## src/rtl/dcache_pkg.sv

```systemverilog
// Shared widths, tag-word layout, address slicing and FSM states for the
// data cache controller.
package dcache_pkg;

    localparam int ADDR_W = 32;
    localparam int WORD_W = 32;
    localparam int LINE_W = 256;
    localparam int IDX_W  = 4;
    localparam int TAG_W  = 23;
    localparam int STAG_W = TAG_W + 2;
    localparam int OFF_W  = 3;
    localparam int LOFF_W = 5;

    localparam int VALID_BIT = 24;
    localparam int DIRTY_BIT = 23;

    localparam int TAG_LSB = 9;
    localparam int IDX_LSB = 5;
    localparam int OFF_LSB = 2;

    typedef enum logic [1:0] {
        IDLE,
        WRITEBACK,
        REFILL,
        UPDATE
    } state_e;

endpackage

```

## src/rtl/dcache_line_merge.sv

```systemverilog
// Word extract / word insert on a 256-bit cache line.
module dcache_line_merge
    import dcache_pkg::*;
(
    input  logic [LINE_W-1:0] i_line,
    input  logic [OFF_W-1:0]  i_off,
    input  logic [WORD_W-1:0] i_word,
    output logic [WORD_W-1:0] o_word,
    output logic [LINE_W-1:0] o_line
);

    assign o_word = i_line[i_off*WORD_W +: WORD_W];

    always_comb begin
        o_line = i_line;
        o_line[i_off*WORD_W +: WORD_W] = i_word;
    end

endmodule

```

## src/rtl/dcache_ctrl.sv

```systemverilog
// Write-back, write-allocate controller for the 2-way data cache SRAM.
// Define DCACHE_STATS_EN to add first-lookup hit/miss counters.
module dcache_ctrl
    import dcache_pkg::*;
(
    input  logic              clk_i,
    input  logic              rst_i,
    input  logic [ADDR_W-1:0] cpu_addr_i,
    input  logic [WORD_W-1:0] cpu_data_i,
    input  logic              cpu_MemRead_i,
    input  logic              cpu_MemWrite_i,
    output logic [WORD_W-1:0] cpu_data_o,
    output logic              cpu_stall_o,
    output logic [IDX_W-1:0]  sram_addr_o,
    output logic [STAG_W-1:0] sram_tag_o,
    output logic [LINE_W-1:0] sram_data_o,
    output logic              sram_enable_o,
    output logic              sram_write_o,
    input  logic [STAG_W-1:0] sram_tag_i,
    input  logic [LINE_W-1:0] sram_data_i,
    input  logic              sram_hit_i,
    output logic [ADDR_W-1:0] mem_addr_o,
    output logic [LINE_W-1:0] mem_data_o,
    output logic              mem_enable_o,
    output logic              mem_write_o,
    input  logic [LINE_W-1:0] mem_data_i,
    input  logic              mem_ack_i
`ifdef DCACHE_STATS_EN
    ,
    output logic [31:0]       hit_cnt_o,
    output logic [31:0]       miss_cnt_o
`endif
);

    state_e              r_state;
    state_e              w_next;
    logic [TAG_W-1:0]    r_vic_tag;
    logic [LINE_W-1:0]   r_vic_line;
    logic [LINE_W-1:0]   r_fill_line;

    logic                w_req;
    logic                w_wr;
    logic                w_miss;
    logic                w_vic_dirty;
    logic [TAG_W-1:0]    w_tag;
    logic [IDX_W-1:0]    w_idx;
    logic [OFF_W-1:0]    w_off;
    logic [WORD_W-1:0]   w_word;
    logic [LINE_W-1:0]   w_merged;
    logic                w_unused;

    assign w_req  = cpu_MemRead_i | cpu_MemWrite_i;
    assign w_wr   = cpu_MemWrite_i;
    assign w_tag  = cpu_addr_i[TAG_LSB +: TAG_W];
    assign w_idx  = cpu_addr_i[IDX_LSB +: IDX_W];
    assign w_off  = cpu_addr_i[OFF_LSB +: OFF_W];
    assign w_miss = (r_state == IDLE) & w_req & ~sram_hit_i;
    assign w_vic_dirty = sram_tag_i[VALID_BIT] & sram_tag_i[DIRTY_BIT];
    assign w_unused = ^cpu_addr_i[1:0];

    dcache_line_merge u_merge (
        .i_line (sram_data_i),
        .i_off  (w_off),
        .i_word (cpu_data_i),
        .o_word (w_word),
        .o_line (w_merged)
    );

    always_ff @(posedge clk_i or negedge rst_i) begin
        if (!rst_i) begin
            r_state     <= IDLE;
            r_vic_tag   <= '0;
            r_vic_line  <= '0;
            r_fill_line <= '0;
        end else begin
            r_state <= w_next;
            if (w_miss) begin
                r_vic_tag  <= sram_tag_i[TAG_W-1:0];
                r_vic_line <= sram_data_i;
            end
            if (r_state == REFILL && mem_ack_i) begin
                r_fill_line <= mem_data_i;
            end
        end
    end

    // Outputs are forced idle while reset is held, even with a request pending.
    always_comb begin
        w_next        = r_state;
        cpu_data_o    = '0;
        cpu_stall_o   = 1'b0;
        sram_addr_o   = w_idx;
        sram_tag_o    = {2'b00, w_tag};
        sram_data_o   = '0;
        sram_enable_o = 1'b0;
        sram_write_o  = 1'b0;
        mem_addr_o    = '0;
        mem_data_o    = '0;
        mem_enable_o  = 1'b0;
        mem_write_o   = 1'b0;
        if (rst_i) begin
            unique case (r_state)
                IDLE: begin
                    sram_enable_o = w_req;
                    sram_tag_o    = {w_wr, w_wr, w_tag};
                    if (w_req && sram_hit_i) begin
                        if (w_wr) begin
                            sram_write_o = 1'b1;
                            sram_data_o  = w_merged;
                        end else begin
                            cpu_data_o = w_word;
                        end
                    end else if (w_req) begin
                        cpu_stall_o = 1'b1;
                        w_next = w_vic_dirty ? WRITEBACK : REFILL;
                    end
                end
                WRITEBACK: begin
                    cpu_stall_o  = 1'b1;
                    mem_enable_o = 1'b1;
                    mem_write_o  = 1'b1;
                    mem_addr_o   = {r_vic_tag, w_idx, {LOFF_W{1'b0}}};
                    mem_data_o   = r_vic_line;
                    if (mem_ack_i) begin
                        w_next = REFILL;
                    end
                end
                REFILL: begin
                    cpu_stall_o  = 1'b1;
                    mem_enable_o = 1'b1;
                    mem_addr_o   = {w_tag, w_idx, {LOFF_W{1'b0}}};
                    if (mem_ack_i) begin
                        w_next = UPDATE;
                    end
                end
                UPDATE: begin
                    cpu_stall_o   = 1'b1;
                    sram_enable_o = 1'b1;
                    sram_write_o  = 1'b1;
                    sram_tag_o    = {2'b10, w_tag};
                    sram_data_o   = r_fill_line;
                    w_next        = IDLE;
                end
                default: w_next = IDLE;
            endcase
        end
    end

`ifdef DCACHE_STATS_EN
    logic        r_relook;
    logic [31:0] r_hit_cnt;
    logic [31:0] r_miss_cnt;

    // The lookup right after UPDATE replays a request already counted as a miss.
    always_ff @(posedge clk_i or negedge rst_i) begin
        if (!rst_i) begin
            r_relook   <= 1'b0;
            r_hit_cnt  <= '0;
            r_miss_cnt <= '0;
        end else begin
            r_relook <= (r_state == UPDATE);
            if (r_state == IDLE && w_req && sram_hit_i && !r_relook) begin
                r_hit_cnt <= r_hit_cnt + 32'd1;
            end
            if (w_miss) begin
                r_miss_cnt <= r_miss_cnt + 32'd1;
            end
        end
    end

    assign hit_cnt_o  = r_hit_cnt;
    assign miss_cnt_o = r_miss_cnt;
`endif

endmodule
```

## config.mk

```make
export PLATFORM = asap7
export DESIGN_NAME = dcache_ctrl
export DESIGN_NICKNAME = d
export VERILOG_FILES = /design/src/rtl/dcache_pkg.sv /design/src/rtl/dcache_line_merge.sv /design/src/rtl/dcache_ctrl.sv
export SDC_FILE = /design/constraint.sdc
export NUM_CORES = 1
export LEC_CHECK = 0
export BUFFER_PORTS_ARGS = -buffer_cell BUFx2_ASAP7_75t_R
export CAP_MARGIN = 20
export CELL_PAD_IN_SITES_DETAIL_PLACEMENT = 0
export CELL_PAD_IN_SITES_GLOBAL_PLACEMENT = 1
export CORE_AREA = 0.8 0.8 40.9 41.1
export CORNER = TC
export CTS_CLUSTER_SIZE = 28
export DETAILED_ROUTE_END_ITERATION = 8
export DIE_AREA = 0 0 41.7 41.9
export PLACE_DENSITY_LB_ADDON = 0.1
export SYNTH_ARGS = -nofsm -noshare
export SYNTH_HDL_FRONTEND = slang
export SYNTH_SLANG_ARGS = --single-unit
export TNS_END_PERCENT = 10
```

## constraint.sdc

```tcl
# times in ps, capacitances in fF
create_clock -name clk_i -period 380 [get_ports clk_i]
set_input_delay 76 -clock clk_i [delete_from_list [all_inputs] [get_ports clk_i]]
set_output_delay 76 -clock clk_i [all_outputs]
set_load 5 [all_outputs]
```

After elaboration in Yosys (flattened, before gate mapping)

Cells that the tools add are included.

Logic and storage cells: 61
Bits of input ports: 607
Output and inout port bits: 610
Bits in registers: 537

Reductions and logical operators: 6
Multiplexer cells: 35
Add/sub/neg operators: 1
Bitwise gates (word level): 5
Shift-type cells: 3
Equality and inequality tests: 7

Operator list:

| kind                                                    | count |
|---|---|
| two-way mux 256 bit                                     | 5 |
| case mux 256 bit (2 select lines)                       | 1 |
| bitwise mux 256 bit                                     | 1 |
| variable shift 32 x 34 -> 256 bit, first input constant | 1 |
| variable part select 256 x 9 -> 32 bit                  | 1 |
| variable part select 32 x 34 -> 256 bit                 | 1 |
| two-way mux 32 bit                                      | 5 |
| case mux 32 bit (2 select lines)                        | 1 |
| case mux 25 bit (2 select lines)                        | 1 |
| negator 8 -> 34 bit                                     | 1 |
| two-way mux 25 bit                                      | 1 |
| two-way mux 1 bit                                       | 11 |
| two-way mux 2 bit                                       | 5 |
| != test 2 bit, second input constant                    | 4 |
| case mux 2 bit (4 select lines)                         | 1 |
| case mux 1 bit (2 select lines)                         | 3 |
| AND reduction 5 bit                                     | 1 |
| == test 2 bit, second input constant                    | 2 |
| AND 1 bit                                               | 3 |
| OR reduction 3 bit                                      | 1 |
| == test 2 x 1 -> 1 bit, second input constant           | 1 |
| logical AND 1 bit                                       | 2 |
| zero test 2 bit                                         | 1 |
| OR reduction 2 bit                                      | 1 |
| 2 further kinds                                         | 2 |

Depth between registers and ports, before layout

Gate-level depths: netlist of run 1.

Word-level depth: 7
Depth in mapped cells: 8
Gate-level depth less buffers: 5

By module

A second synthesis of run 1 with hierarchy kept.

Cell total of the unflattened synthesis: 3,648
Area, all modules: 483.152 µm²

By module, submodules not included:

| module            | area an instance (µm²) | cells each | instances | sequential area each (µm²) |
|---|---|---|---|---|
| dcache_ctrl       | 400.469                | 2,761      | 1         | 203.566 |
| dcache_line_merge | 82.683                 | 887        | 1         | 0.000 |

Worst setup path before layout of run 1

No wires, ideal clock.

Path kind: input to output
From: input cpu_addr_i[3]
To: output cpu_data_o[10]
Required time: 304.0 ps
Setup slack: 33.0 ps
Buffers on the path: 4
Stages on the path: 8
Arrival: 271.0 ps
Cell sequence: BUFx3 INVx1 BUFx3 BUFx3 BUFx3 OAI21x1 AOI21x1 AND3x1

Word-level cells in the longest chain between the ends: 5

Ends and longest elaborated chain:

| item                                   | line                    | RTL |
|---|---|---|
| from (decl)                            | dcache_ctrl.sv:8        | `input logic [ADDR_W-1:0] cpu_addr_i,` |
| variable part select 256 x 9 -> 32 bit | dcache_line_merge.sv:12 | `assign o_word = i_line[i_off*WORD_W +: WORD_W];` |
| two-way mux 32 bit                     | dcache_ctrl.sv:107      | `if (w_wr) begin` |
| two-way mux 32 bit                     | dcache_ctrl.sv:106      | `if (w_req && sram_hit_i) begin` |
| two-way mux 32 bit                     | dcache_ctrl.sv:102      | `unique case (r_state)` |
| two-way mux 32 bit                     | dcache_ctrl.sv:101      | `if (rst_i) begin` |
| to (decl)                              | dcache_ctrl.sv:12       | `output logic [WORD_W-1:0] cpu_data_o,` |

No other way between the ends.

Worst setup path in the final report of run 1

From: register r_state[1]
To: output sram_data_o[242]

Word-level cells in the longest chain between the ends: 3
Elaborated cells on any way between the ends: 4
Classes of those cells: eq/ne: 1; mux: 2; reduce/logical: 1

Ends and longest elaborated chain:

| item                                                    | line               | RTL |
|---|---|---|
| from (decl)                                             | dcache_ctrl.sv:35  | `state_e r_state;` |
| from (signal assigned)                                  | dcache_ctrl.sv:76  | `r_state <= w_next;` |
| == test 2 bit / zero test 2 bit (equally long branches) | dcache_ctrl.sv:102 |  |
| case mux 256 bit (2 select lines) *                     | dcache_ctrl.sv:102 |  |
| two-way mux 256 bit *                                   | dcache_ctrl.sv:101 |  |
| to (decl)                                               | dcache_ctrl.sv:16  | `output logic [LINE_W-1:0] sram_data_o,` |

Mark *: on every way between the ends. The rest lies on a longest branch, timed or not.

==> metrics.yaml, run 1 <==
clkSinkCount: 537
drt_drc_violations_left: 0
hpwlAfterDp_um: 20000
static-leakage-power_uw: 0.557
period_share_pct: 120
die-area_um2: 1750
routed_wire_length_per_instance_um: 4.13
synth_sequential_area_ratio_pct: 41.7
detailroute.wirelength.m3_um: 11700
leading_cell_type_in_the_layout_fill_and_taps_excluded: "BUFx2"
antenna-diode-count: 0
via_count_of_the_first_global_routing_pass: 42200
drt_pre_antenna_iters: 5
wl_m2_um: 9050
post_synth_inst_count: 3740
area.growth.synth_to_final_pct: 38.5
mappedNetlistArea_um2: 488
tightest_slew_ps: 263
syn-mean-instance-area_um2: 0.130
setup_violations: 631
worstHoldPathType: "primary input to register"
total_switching_power_uw: 3720
via_count: 50200
track_usage_pct: 17.2
run_status: "complete, but fails checks"
timing.critical_path.fanout_max: 37
failing_checks: "setup timing"
timing.slew.headroom_pct: 17.9
startpoint_type: "register"
cell_internal_pwr_uw: 5670
fp-row-count: 149
postRouteAntennaNets: 0
vdd_ir_drop_max_mv: 4.89
drtIter0Drc: 1421
cp_data_required_time_ps: 304
m4_wirelength_um: 3990
dp_worst_setup_slack_ps: -23.7
via_per_inst: 7.92
ctsLongestPathBuffers: 3
timing.fmax_mhz: 2190
coreArea_um2: 1610
worst_slack_ps: -76.0
cts-buffers-inserted: 36
dieWidth_um: 41.7
nNetsFinal: 6551
io_buffers: 1209
h-tree-depth: 2
share_seq_of_total_power_pct: 37.6
rsz0062_at_grt: "true"
timing.critical_path.to_type: "primary output"
worstSkewPairLatency_ps: 101
final.setup_skew_ps: 10.5
tritoncts: "built"
power_frac_clock_pct: 15.5
highest_count_cells_in_the_layout_ignoring_fill_and_taps: "BUFx2 (1494), NOR2x1 (791), AO21x1 (645), DFFASRHQNx1 (537), TIEHIx1 (537)"
switching_share_pct: 39.6
gp_congestion: 0.615
slew_viol_final: 0
yosys.cell_types.count: 31
finalWorstPathRequiredPeriod_ps: 456
grt_pass1_wl_um: 33800
total_overflow_reported_by_the_global_router: 0
initial_utilization_pct: 30.3
register_bit_total_from_synthesis: 537
critPathArrivalTime_ps: 380
routed_wl_um: 26200
ratio_of_cells_with_drive_above_1_in_the_final_layout_pct: 43.2
power.combinational.fraction_pct: 46.9
post-route-util_pct: 41.9
synth.yosys.warnings: 1
max_cap_viols: 0
io_pins: 1217
grt_max_degree: 91
timing.final.hold_violations: 0
clock_tree.root_cell: "BUFx8"
die-height_um: 41.9
pwr_density_cell_nw_per_um2: 13900
worst-setup-path-type: "register to primary output"
clk_pin_slew_worst_paths_ps: 18
critical path, stage by stage (launching register included):
cell and delay [ps]:
DFFASRHQNx1 76, AND2x4 32, AND3x4 32, BUFx6f 24, BUFx12f 22, AO32x1 43
BUFx2 29
metal layers:
layer,up-vias,global-route usage (%),part of all wire [%]
M1,16600,-,-
M2,28200,37.3,35
M3,4504,33.2,45
M4,912,9.25,15
M5,18,4.83,5.3
M6,6,0,0.042
M7,-,0,0
timing repair:
item                       CTS  global route
cloned                       7             3
hold endpoints to repair   457             1
setup endpoints to repair  574           641
gates resized for setup    164           256
pin swaps                   25            42
hold buffers               548             1
setup buffers                8             6
power groups by stage:
| stage | clock network (µW) | logic (µW) | registers, µW |
|---|---|---|---|
| detailed placement | 0 | 4090 | 3540 |
| floorplan | 0 | 3210 | 3470 |
| global placement | 0 | 4070 | 3550 |
| finish | 1460 | 4400 | 3530 |
| global route | 1510 | 4560 | 3570 |
| CTS | 1460 | 4290 | 3520 |
stage by stage:
stage	area [µm²]	cells	total power [µW]	hold WS [ps]	setup TNS, ps
3_5_place_dp	607	5707	7630	76.3	-1784
5_1_grt	675	6345	9650	0.0874	-41870
6_report	675	6345	9380	7.71	-33492
2_1_floorplan	511	4280	6690	54.8	0
3_3_place_gp	607	5707	7620	76.0	-1765
4_1_cts	668	6335	9270	0.0415	-38051
state kept, by name, indices dropped and copies added (netlist names):
name	cells
r_fill_line	256
r_state	2
r_vic_line	256
r_vic_tag	23
path summary, 6_finish.rpt:
| kind | slack [ps] | startpoint | depth (start not counted) | to |
|---|---|---|---|---|
| worst max-delay path | -76 | r_state[1] | 6 | sram_data_o[242] |
| worst min-delay path | 8 | sram_data_i[152] | 2 | r_vic_line[152] |
| worst max register to register | -15 | r_state[1] | 8 | r_vic_line[241] |
| worst min register to register | 76 | r_vic_tag[14] | 2 | r_vic_tag[14] |
| max in group asynchronous | 152 | rst_i | 4 | r_vic_tag[19] |
| min in group asynchronous | 17 | rst_i | 3 | r_fill_line[8] |
kinds of logic (layout without fill, tap and decap cells):
kind of cell / Yosys count / count (layout) / share of synthesized area, %
flops: 537 / 537 / 41.7
xor+xnor: 1 / 1 / 0.0329
other cells: 2 / 542 / 0.0179
simple gates: 1151 / 1151 / 20.9
buf+inv: 715 / 2407 / 9.77
compound gates: 1334 / 1334 / 27.5
cell usage after synthesis:
master | count | share of area (%)
AND4x1 | 65 | 1.4
AND3x1 | 102 | 1.8
TIEHIx1 | 1 | 0.0090
OR2x2 | 33 | 0.59
OA21x2 | 67 | 1.4
BUFx12f | 12 | 0.65
AO22x1 | 23 | 0.62
OAI21x1 | 32 | 0.77
NOR2x1 | 794 | 14
AO32x1 | 256 | 6.1
AND2x4 | 1 | 0.030
TIELOx1 | 1 | 0.0090
OR3x1 | 5 | 0.090
INVx1 | 320 | 2.9
BUFx4f | 5 | 0.12
AOI21x1 | 31 | 0.74
OA211x2 | 57 | 1.4
BUFx5 | 1 | 0.024
AO221x1 | 33 | 0.99
AND2x2 | 109 | 2.0
AO21x1 | 645 | 12
NAND2x1 | 38 | 0.68
XOR2x2 | 1 | 0.033
BUFx6f | 14 | 0.42
BUFx3 | 90 | 1.6
AND5x1 | 1 | 0.024
OR4x1 | 2 | 0.042
DFFASRHQNx1 | 537 | 42
NOR3x1 | 1 | 0.033
BUFx2 | 273 | 4.1
AO21x2 | 190 | 4.0
final cells by class:
cell class	instances	area, µm²
Fill cell	8867	937
Multi-Input combinational cell	2486	237
Sequential cell	537	204
Timing Repair Buffer	2021	171
Tie cell	542	23.7
Inverter	320	14.1
Clock buffer	51	13.4
Tap cell	373	10.9
Clock inverter	15	1.68
Power figures use the tool's default switching activity.
==> run 2, diff against run 1 <==
--- a/config.mk
+++ b/config.mk
@@ -9,7 +9,7 @@
 export CAP_MARGIN = 20
 export CELL_PAD_IN_SITES_DETAIL_PLACEMENT = 0
 export CELL_PAD_IN_SITES_GLOBAL_PLACEMENT = 1
-export CORE_AREA = 0.8 0.8 40.9 41.1
+export CORE_AREA = 1.5 1.5 40.2 40.4
 export CORNER = TC
 export CTS_CLUSTER_SIZE = 28
 export DETAILED_ROUTE_END_ITERATION = 8
==> constraint.sdc (replaced) <==
# times in ps, capacitances in fF
create_clock -name clk_i -period 555 [get_ports clk_i]
set_input_delay 111 -clock clk_i [delete_from_list [all_inputs] [get_ports clk_i]]
set_output_delay 111 -clock clk_i [all_outputs]
set_load 5 [all_outputs]
==> metrics.yaml, run 2 (synthesized netlist as in run 1, its figures left out) <==
tightest_slew_ps: 320  # +57.4 ps
slew_viol_final: 4  # +4
total_overflow_reported_by_the_global_router: 0  # unchanged
fp-row-count: 143  # -4.0%
via_count_of_the_first_global_routing_pass: 37800  # -11%
initial_utilization_pct: 32.7  # +2.4 points
routed_wl_um: 25600  # -2.3%
coreArea_um2: 1490  # -7.4%
via_per_inst: 8.39  # +5.9%
clock_tree.root_cell: "BUFx8"
timing.slew.headroom_pct: -0.0270  # -18 points
detailroute.wirelength.m3_um: 11300  # -3.9%
static-leakage-power_uw: 0.450  # -19%
leading_cell_type_in_the_layout_fill_and_taps_excluded: "BUFx2"
failing_checks: "slew limit"
r2r_end: "r_vic_line[151]"
slowest_delay_ps: 61  # -14 ps
postRouteAntennaNets: 0  # unchanged
ratio_of_cells_with_drive_above_1_in_the_final_layout_pct: 35.0  # -8.2 points
timing.final.hold_violations: 0  # unchanged
timing.critical_path.to_type: "primary output"
finalWorstPathRequiredPeriod_ps: 552
nNetsFinal: 5853  # -11%
die-area_um2: 1750  # unchanged
worstHoldPathType: "primary input to asynchronous set/reset pin"
dieWidth_um: 41.7  # unchanged
area.growth.synth_to_final_pct: 24.3
run_status: "complete, but fails checks"
groute.layer.m4.usage_pct: 8.67  # -0.58 points
h-tree-depth: 2  # unchanged
timing.fmax_mhz: 1810
ctsLongestPathBuffers: 3  # unchanged
via_count: 47200  # -6.0%
hpwlAfterDp_um: 19500  # -2.3%
final.setup_skew_ps: 11.3  # +0.840 ps
m3_capacity_usage_during_global_routing_pct: 31.2  # -2.0 points
period_share_pct: 99.5
io_buffers: 1209  # unchanged
grt_util_m2_pct: 36.3  # -0.99 points
grt_max_degree: 123  # +35%
regToRegSetupSlack_ps: 156  # +171 ps
gp_congestion: 0.613  # -0.39%
pwr_density_cell_nw_per_um2: 10100  # -27%
tritoncts: "built"
die-height_um: 41.9  # unchanged
track_usage_pct: 16.6  # -0.56 points
final.setup.tns_ps: 0  # +33492 ps
worstReg2RegStart: "r_state[1]"
busiest_layer: "M2"
m4_wirelength_um: 3820  # -4.3%
finalHoldWorstSlack_ps: 16.1  # +8.39 ps
cp_data_required_time_ps: 444  # +140 ps
wl_m2_um: 8840  # -2.3%
cts-buffers-inserted: 36  # unchanged
highest_count_cells_in_the_layout_ignoring_fill_and_taps: "BUFx2 (1211), NOR2x1 (794), AO21x1 (645), DFFASRHQNx1 (537), TIEHIx1 (537)"
grt_pass1_wl_um: 32700  # -3.4%
clkSinkCount: 537  # unchanged
antenna-diode-count: 0  # unchanged
drt_drc_violations_left: 0  # unchanged
vdd_ir_drop_max_mv: 3.21  # -34%
cts_hold_buffers: 0  # -100%
cp_cell_sequence: "BUFx3, AND2x4, AND3x1, BUFx6f, BUFx12f, AO32x1, BUFx2"
startpoint_type: "register"
p_total_uw: 6150  # -35%
post-route-util_pct: 40.6  # -1.3 points
worstSkewPairLatency_ps: 100  # about the same
routed_wire_length_per_instance_um: 4.55  # +10%
drt_pre_antenna_iters: 4  # -1
clk_pin_slew_worst_paths_ps: 17  # -2 ps
io_pins: 1217  # unchanged
timing.critical_path.fanout_max: 73  # +97%
worst-setup-path-type: "register to primary output"
max_cap_viols: 0  # unchanged
setup_violations: 0  # -100%
reg.largest.list: "r_fill_line x256, r_vic_line x256, r_vic_tag x23"
critPathSlowestCell: "AO32x1"
drtIter0Drc: 1390  # -2.2%
ff2ff_path_depth: 6  # -2
critPathArrivalTime_ps: 441  # +61 ps
-- run 2: cell count changes in the layout (fill, tap and decap cells not counted), moves of 8 or more --
cell     change
AO22x1      +22
BUFx6f     -104
INVx4        -8
BUFx10       +9
BUFx2      -283
BUFx12f     -22
BUFx3      -282
AO22x2      -22
-- run 2: worst max path at each step --
stage                             endpoint  slack, ps  cells past startpoint     startpoint
after floorplan             cpu_data_o[10]        138                      8  cpu_addr_i[3]
after global placement    sram_data_o[175]         37                      6  cpu_addr_i[4]
after detailed placement    cpu_data_o[25]         38                      7  cpu_addr_i[3]
after CTS                 sram_data_o[148]          8                      6     r_state[1]
after global routing       sram_data_o[76]      -0.06                      5     sram_hit_i
final                      sram_data_o[83]          3                      7     r_state[0]
-- run 2: timing repair --
action	4_1_cts	5_1_grt
pin swaps	0	3
cloned	0	1
setup buffers	2	2
gates resized for setup	0	4
setup endpoints to repair	2	190
-- run 2: area by class of cell --
| cell class | count | area, µm² |
|---|---|---|
| flip-flops and latches | 537 | 204 |
| clock buffers | 57 | 14.1 |
| multi-input cells | 2486 | 236 |
| clock inverters | 6 | 0.583 |
| fillers | 8342 | 886 |
| repair buffers | 1323 | 104 |
| well taps | 358 | 10.4 |
| tie cells | 542 | 23.7 |
| inverters | 320 | 14.1 |
-- run 2: routing by layer --
layer	share of wire [%]	vias to the layer above
M3	44	4496
M7	0	-
M5	6.3	20
M4	15	891
M6	0.070	14
M2	35	26600
M1	-	15200
-- run 2: power breakdown --
group / switching [µW] / internal (µW)
Sequential: 462 / 1950
Combinational: 1530 / 1220
Clock: 459 / 532
Total: 2450 / 3700
-- run 2: worst max-delay path, delay by kind of cell (launching register included) --
family                 cells  cell delay, ps
buffers and inverters      4             118
AOI/OAI and AO/OA          1              61
DFF                        1              55
and+or+nand+nor            2              44
-- run 2: metrics by stage --
stage,std cells,area [µm²],worst slack [ps]
after floorplan,4280,511,138
after global placement,5558,590,36.6
after detailed placement,5558,590,37.6
after CTS,5623,604,7.94
after global routing,5629,606,-0.0638
final,5629,606,2.89
==> run 3, diff against run 2 <==
--- a/config.mk
+++ b/config.mk
@@ -14,6 +14,7 @@
 export CTS_CLUSTER_SIZE = 28
 export DETAILED_ROUTE_END_ITERATION = 8
 export DIE_AREA = 0 0 41.7 41.9
+export MAX_ROUTING_LAYER = M5
 export PLACE_DENSITY_LB_ADDON = 0.1
 export SYNTH_ARGS = -nofsm -noshare
 export SYNTH_HDL_FRONTEND = slang
==> metrics.yaml, run 3 (synthesized netlist as in run 1, its figures left out) <==
timing.final.hold_violations: 0  # unchanged
p_total_uw: 6140  # about the same
dp_worst_setup_slack_ps: 20.0  # -17.5 ps
antenna-diode-count: 0  # unchanged
coreArea_um2: 1490  # unchanged
io_buffers: 1209  # unchanged
nNetsFinal: 5859  # +0.10%
drtIter0Drc: 1424  # +2.4%
clk_pin_slew_worst_paths_ps: 21  # +4 ps
hold_start: "mem_data_i[3]"
pwr_density_cell_nw_per_um2: 10100  # about the same
tritoncts: "built"
period_share_pct: 102  # +3.0 points
finalHoldWorstSlack_ps: 27.5  # +11.4 ps
gp_congestion: 0.684  # +12%
timing.fmax_mhz: 1760  # -2.9%
n_fill_cell: 8363  # +0.25%
worst_hold_path_cell_count: 2
regToRegSetupSlack_ps: 134  # -22 ps
post-place-cells: 5557  # -0.018%
dieWidth_um: 41.7  # unchanged
timing.critical_path.fanout_max: 59  # -19%
detailroute.wirelength.m3_um: 11300  # +0.44%
startpoint_type: "primary input"
die-height_um: 41.9  # unchanged
tightest_slew_ps: 337  # +17.0 ps
fp-row-count: 143  # unchanged
grt_max_degree: 137  # +11%
run_status: "complete, but fails checks"
vdd_ir_drop_max_mv: 2.98  # -7.3%
cts-buffers-inserted: 36  # unchanged
area.growth.synth_to_final_pct: 24.4  # about the same
setup_violations: 23  # +23
routed_wire_length_per_instance_um: 4.59  # +0.90%
ctsLongestPathBuffers: 3  # unchanged
critPathArrivalTime_ps: 458  # +17 ps
track_usage_pct: 21.8  # +5.2 points
worst-setup-path-type: "primary input to primary output"
worstSetupStartpoint: "cpu_addr_i[3]"
r2r_end: "r_vic_line[73]"
drt_pre_antenna_iters: 4  # unchanged
h-tree-depth: 2  # unchanged
ff2ff_path_depth: 7  # +1
static-leakage-power_uw: 0.451  # +0.31%
routed_wl_um: 25800  # +0.99%
highest-signal-layer: "M5"
rsz0062_at_grt: "true"
initial_utilization_pct: 32.7  # unchanged
worstReg2RegStart: "r_state[1]"
wl_m2_um: 8800  # -0.48%
finalWorstPathRequiredPeriod_ps: 569  # +16.6 ps
ratio_of_cells_with_drive_above_1_in_the_final_layout_pct: 35.2  # +0.16 points
grt_pass1_wl_um: 33000  # +1.0%
slew_viol_final: 24  # +20
timing.slew.headroom_pct: -5.35  # -5.3 points
max_cap_viols: 0  # unchanged
clock_tree.root_cell: "BUFx8"
drt_drc_violations_left: 0  # unchanged
cp_data_required_time_ps: 444  # about the same
reg.largest.list: "r_fill_line x256, r_vic_line x256, r_vic_tag x23"
highest_count_cells_in_the_layout_ignoring_fill_and_taps: "BUFx2 (1208), NOR2x1 (794), AO21x1 (645), DFFASRHQNx1 (537), TIEHIx1 (537)"
final.setup_skew_ps: 8.60  # -2.70 ps
die-area_um2: 1750  # unchanged
cts_hold_buffers: 0  # unchanged
via_count_of_the_first_global_routing_pass: 38300  # +1.3%
post-route-util_pct: 40.6  # about the same
via_count: 47300  # +0.24%
timing.hold.worst_endpoint: "r_fill_line[3]"
m4_wirelength_um: 4020  # +5.3%
total_overflow_reported_by_the_global_router: 0  # unchanged
hpwlAfterDp_um: 19600  # +0.24%
via_per_inst: 8.40  # +0.15%
failing_checks: "slew limit, setup timing"
worstSkewPairLatency_ps: 99  # about the same
leading_cell_type_in_the_layout_fill_and_taps_excluded: "BUFx2"
clkSinkCount: 537  # unchanged
finish.cell_count_without_fillers: 5634  # +0.089%
worstHoldPathType: "primary input to register"
worst_slack_ps: -13.7  # -16.6 ps
io_pins: 1217  # unchanged
postRouteAntennaNets: 0  # unchanged
timing.critical_path.to_type: "primary output"
-- run 3: changes by cell type in the layout (fill, tap and decap cells not counted), moves of 2 or more --
cell    before   now
BUFx8       12     9
BUFx3       65    72
INVx4        1     4
INVx8        1     3
BUFx2     1211  1208
INVx2        1     3
INVx1      318   316
BUFx4f       0     2
AND3x1     102   100
BUFx10      21    15
-- run 3: stage by stage --
step | instance area [µm²] | setup TNS [ps]
final | 607 | -197
after global routing | 607 | -104
after CTS | 604 | 0
after detailed placement | 590 | 0
after global placement | 590 | 0
after floorplan | 511 | 0
-- run 3: worst max-delay path, cell delays in order --
cell	delay [ps]
BUFx6f	16
BUFx10	66
NAND2x1	40
BUFx3	45
AO21x1	29
AO32x1	31
BUFx2	32
-- run 3: area by class of cell --
| class | count | area, µm² | area share, % |
|---|---|---|---|
| multi-input combinational | 2486 | 237 | 39.0 |
| clock inverter | 11 | 1.12 | 0.185 |
| timing repair buffer | 1329 | 104 | 17.2 |
| sequential | 537 | 204 | 33.6 |
| clock buffer | 51 | 13.0 | 2.14 |
| tap | 358 | 10.4 | 1.72 |
| tie | 542 | 23.7 | 3.91 |
| inverter | 320 | 14.1 | 2.32 |
-- run 3: power breakdown --
group | total [µW] | switching (µW) | internal (µW)
logic | 2760 | 1540 | 1230
clock network | 968 | 471 | 498
registers | 2410 | 464 | 1950
-- run 3: worst max path at each step --
stage                             endpoint  cells past startpoint
after floorplan             cpu_data_o[10]                      8
after global placement    sram_data_o[127]                      8
after detailed placement  sram_data_o[127]                      8
after CTS                  sram_data_o[81]                      5
after global routing       sram_data_o[86]                      7
final                      sram_data_o[84]                      7
-- run 3: what timing repair did --
action                                  in CTS  in global routing
pin swaps                                    0                  9
setup buffers                                1                 10
endpoints found under the hold margin        0                  0
gates resized for setup                      1                 16
cloned                                       0                  1
endpoints found under the setup margin       8                214
-- run 3: routing by layer --
metal	vias up	track usage, %
M2	26800	35.3
M6	0	-
M1	15200	-
M5	0	6.16
M3	4423	31.5
M7	-	-
M4	889	10.1
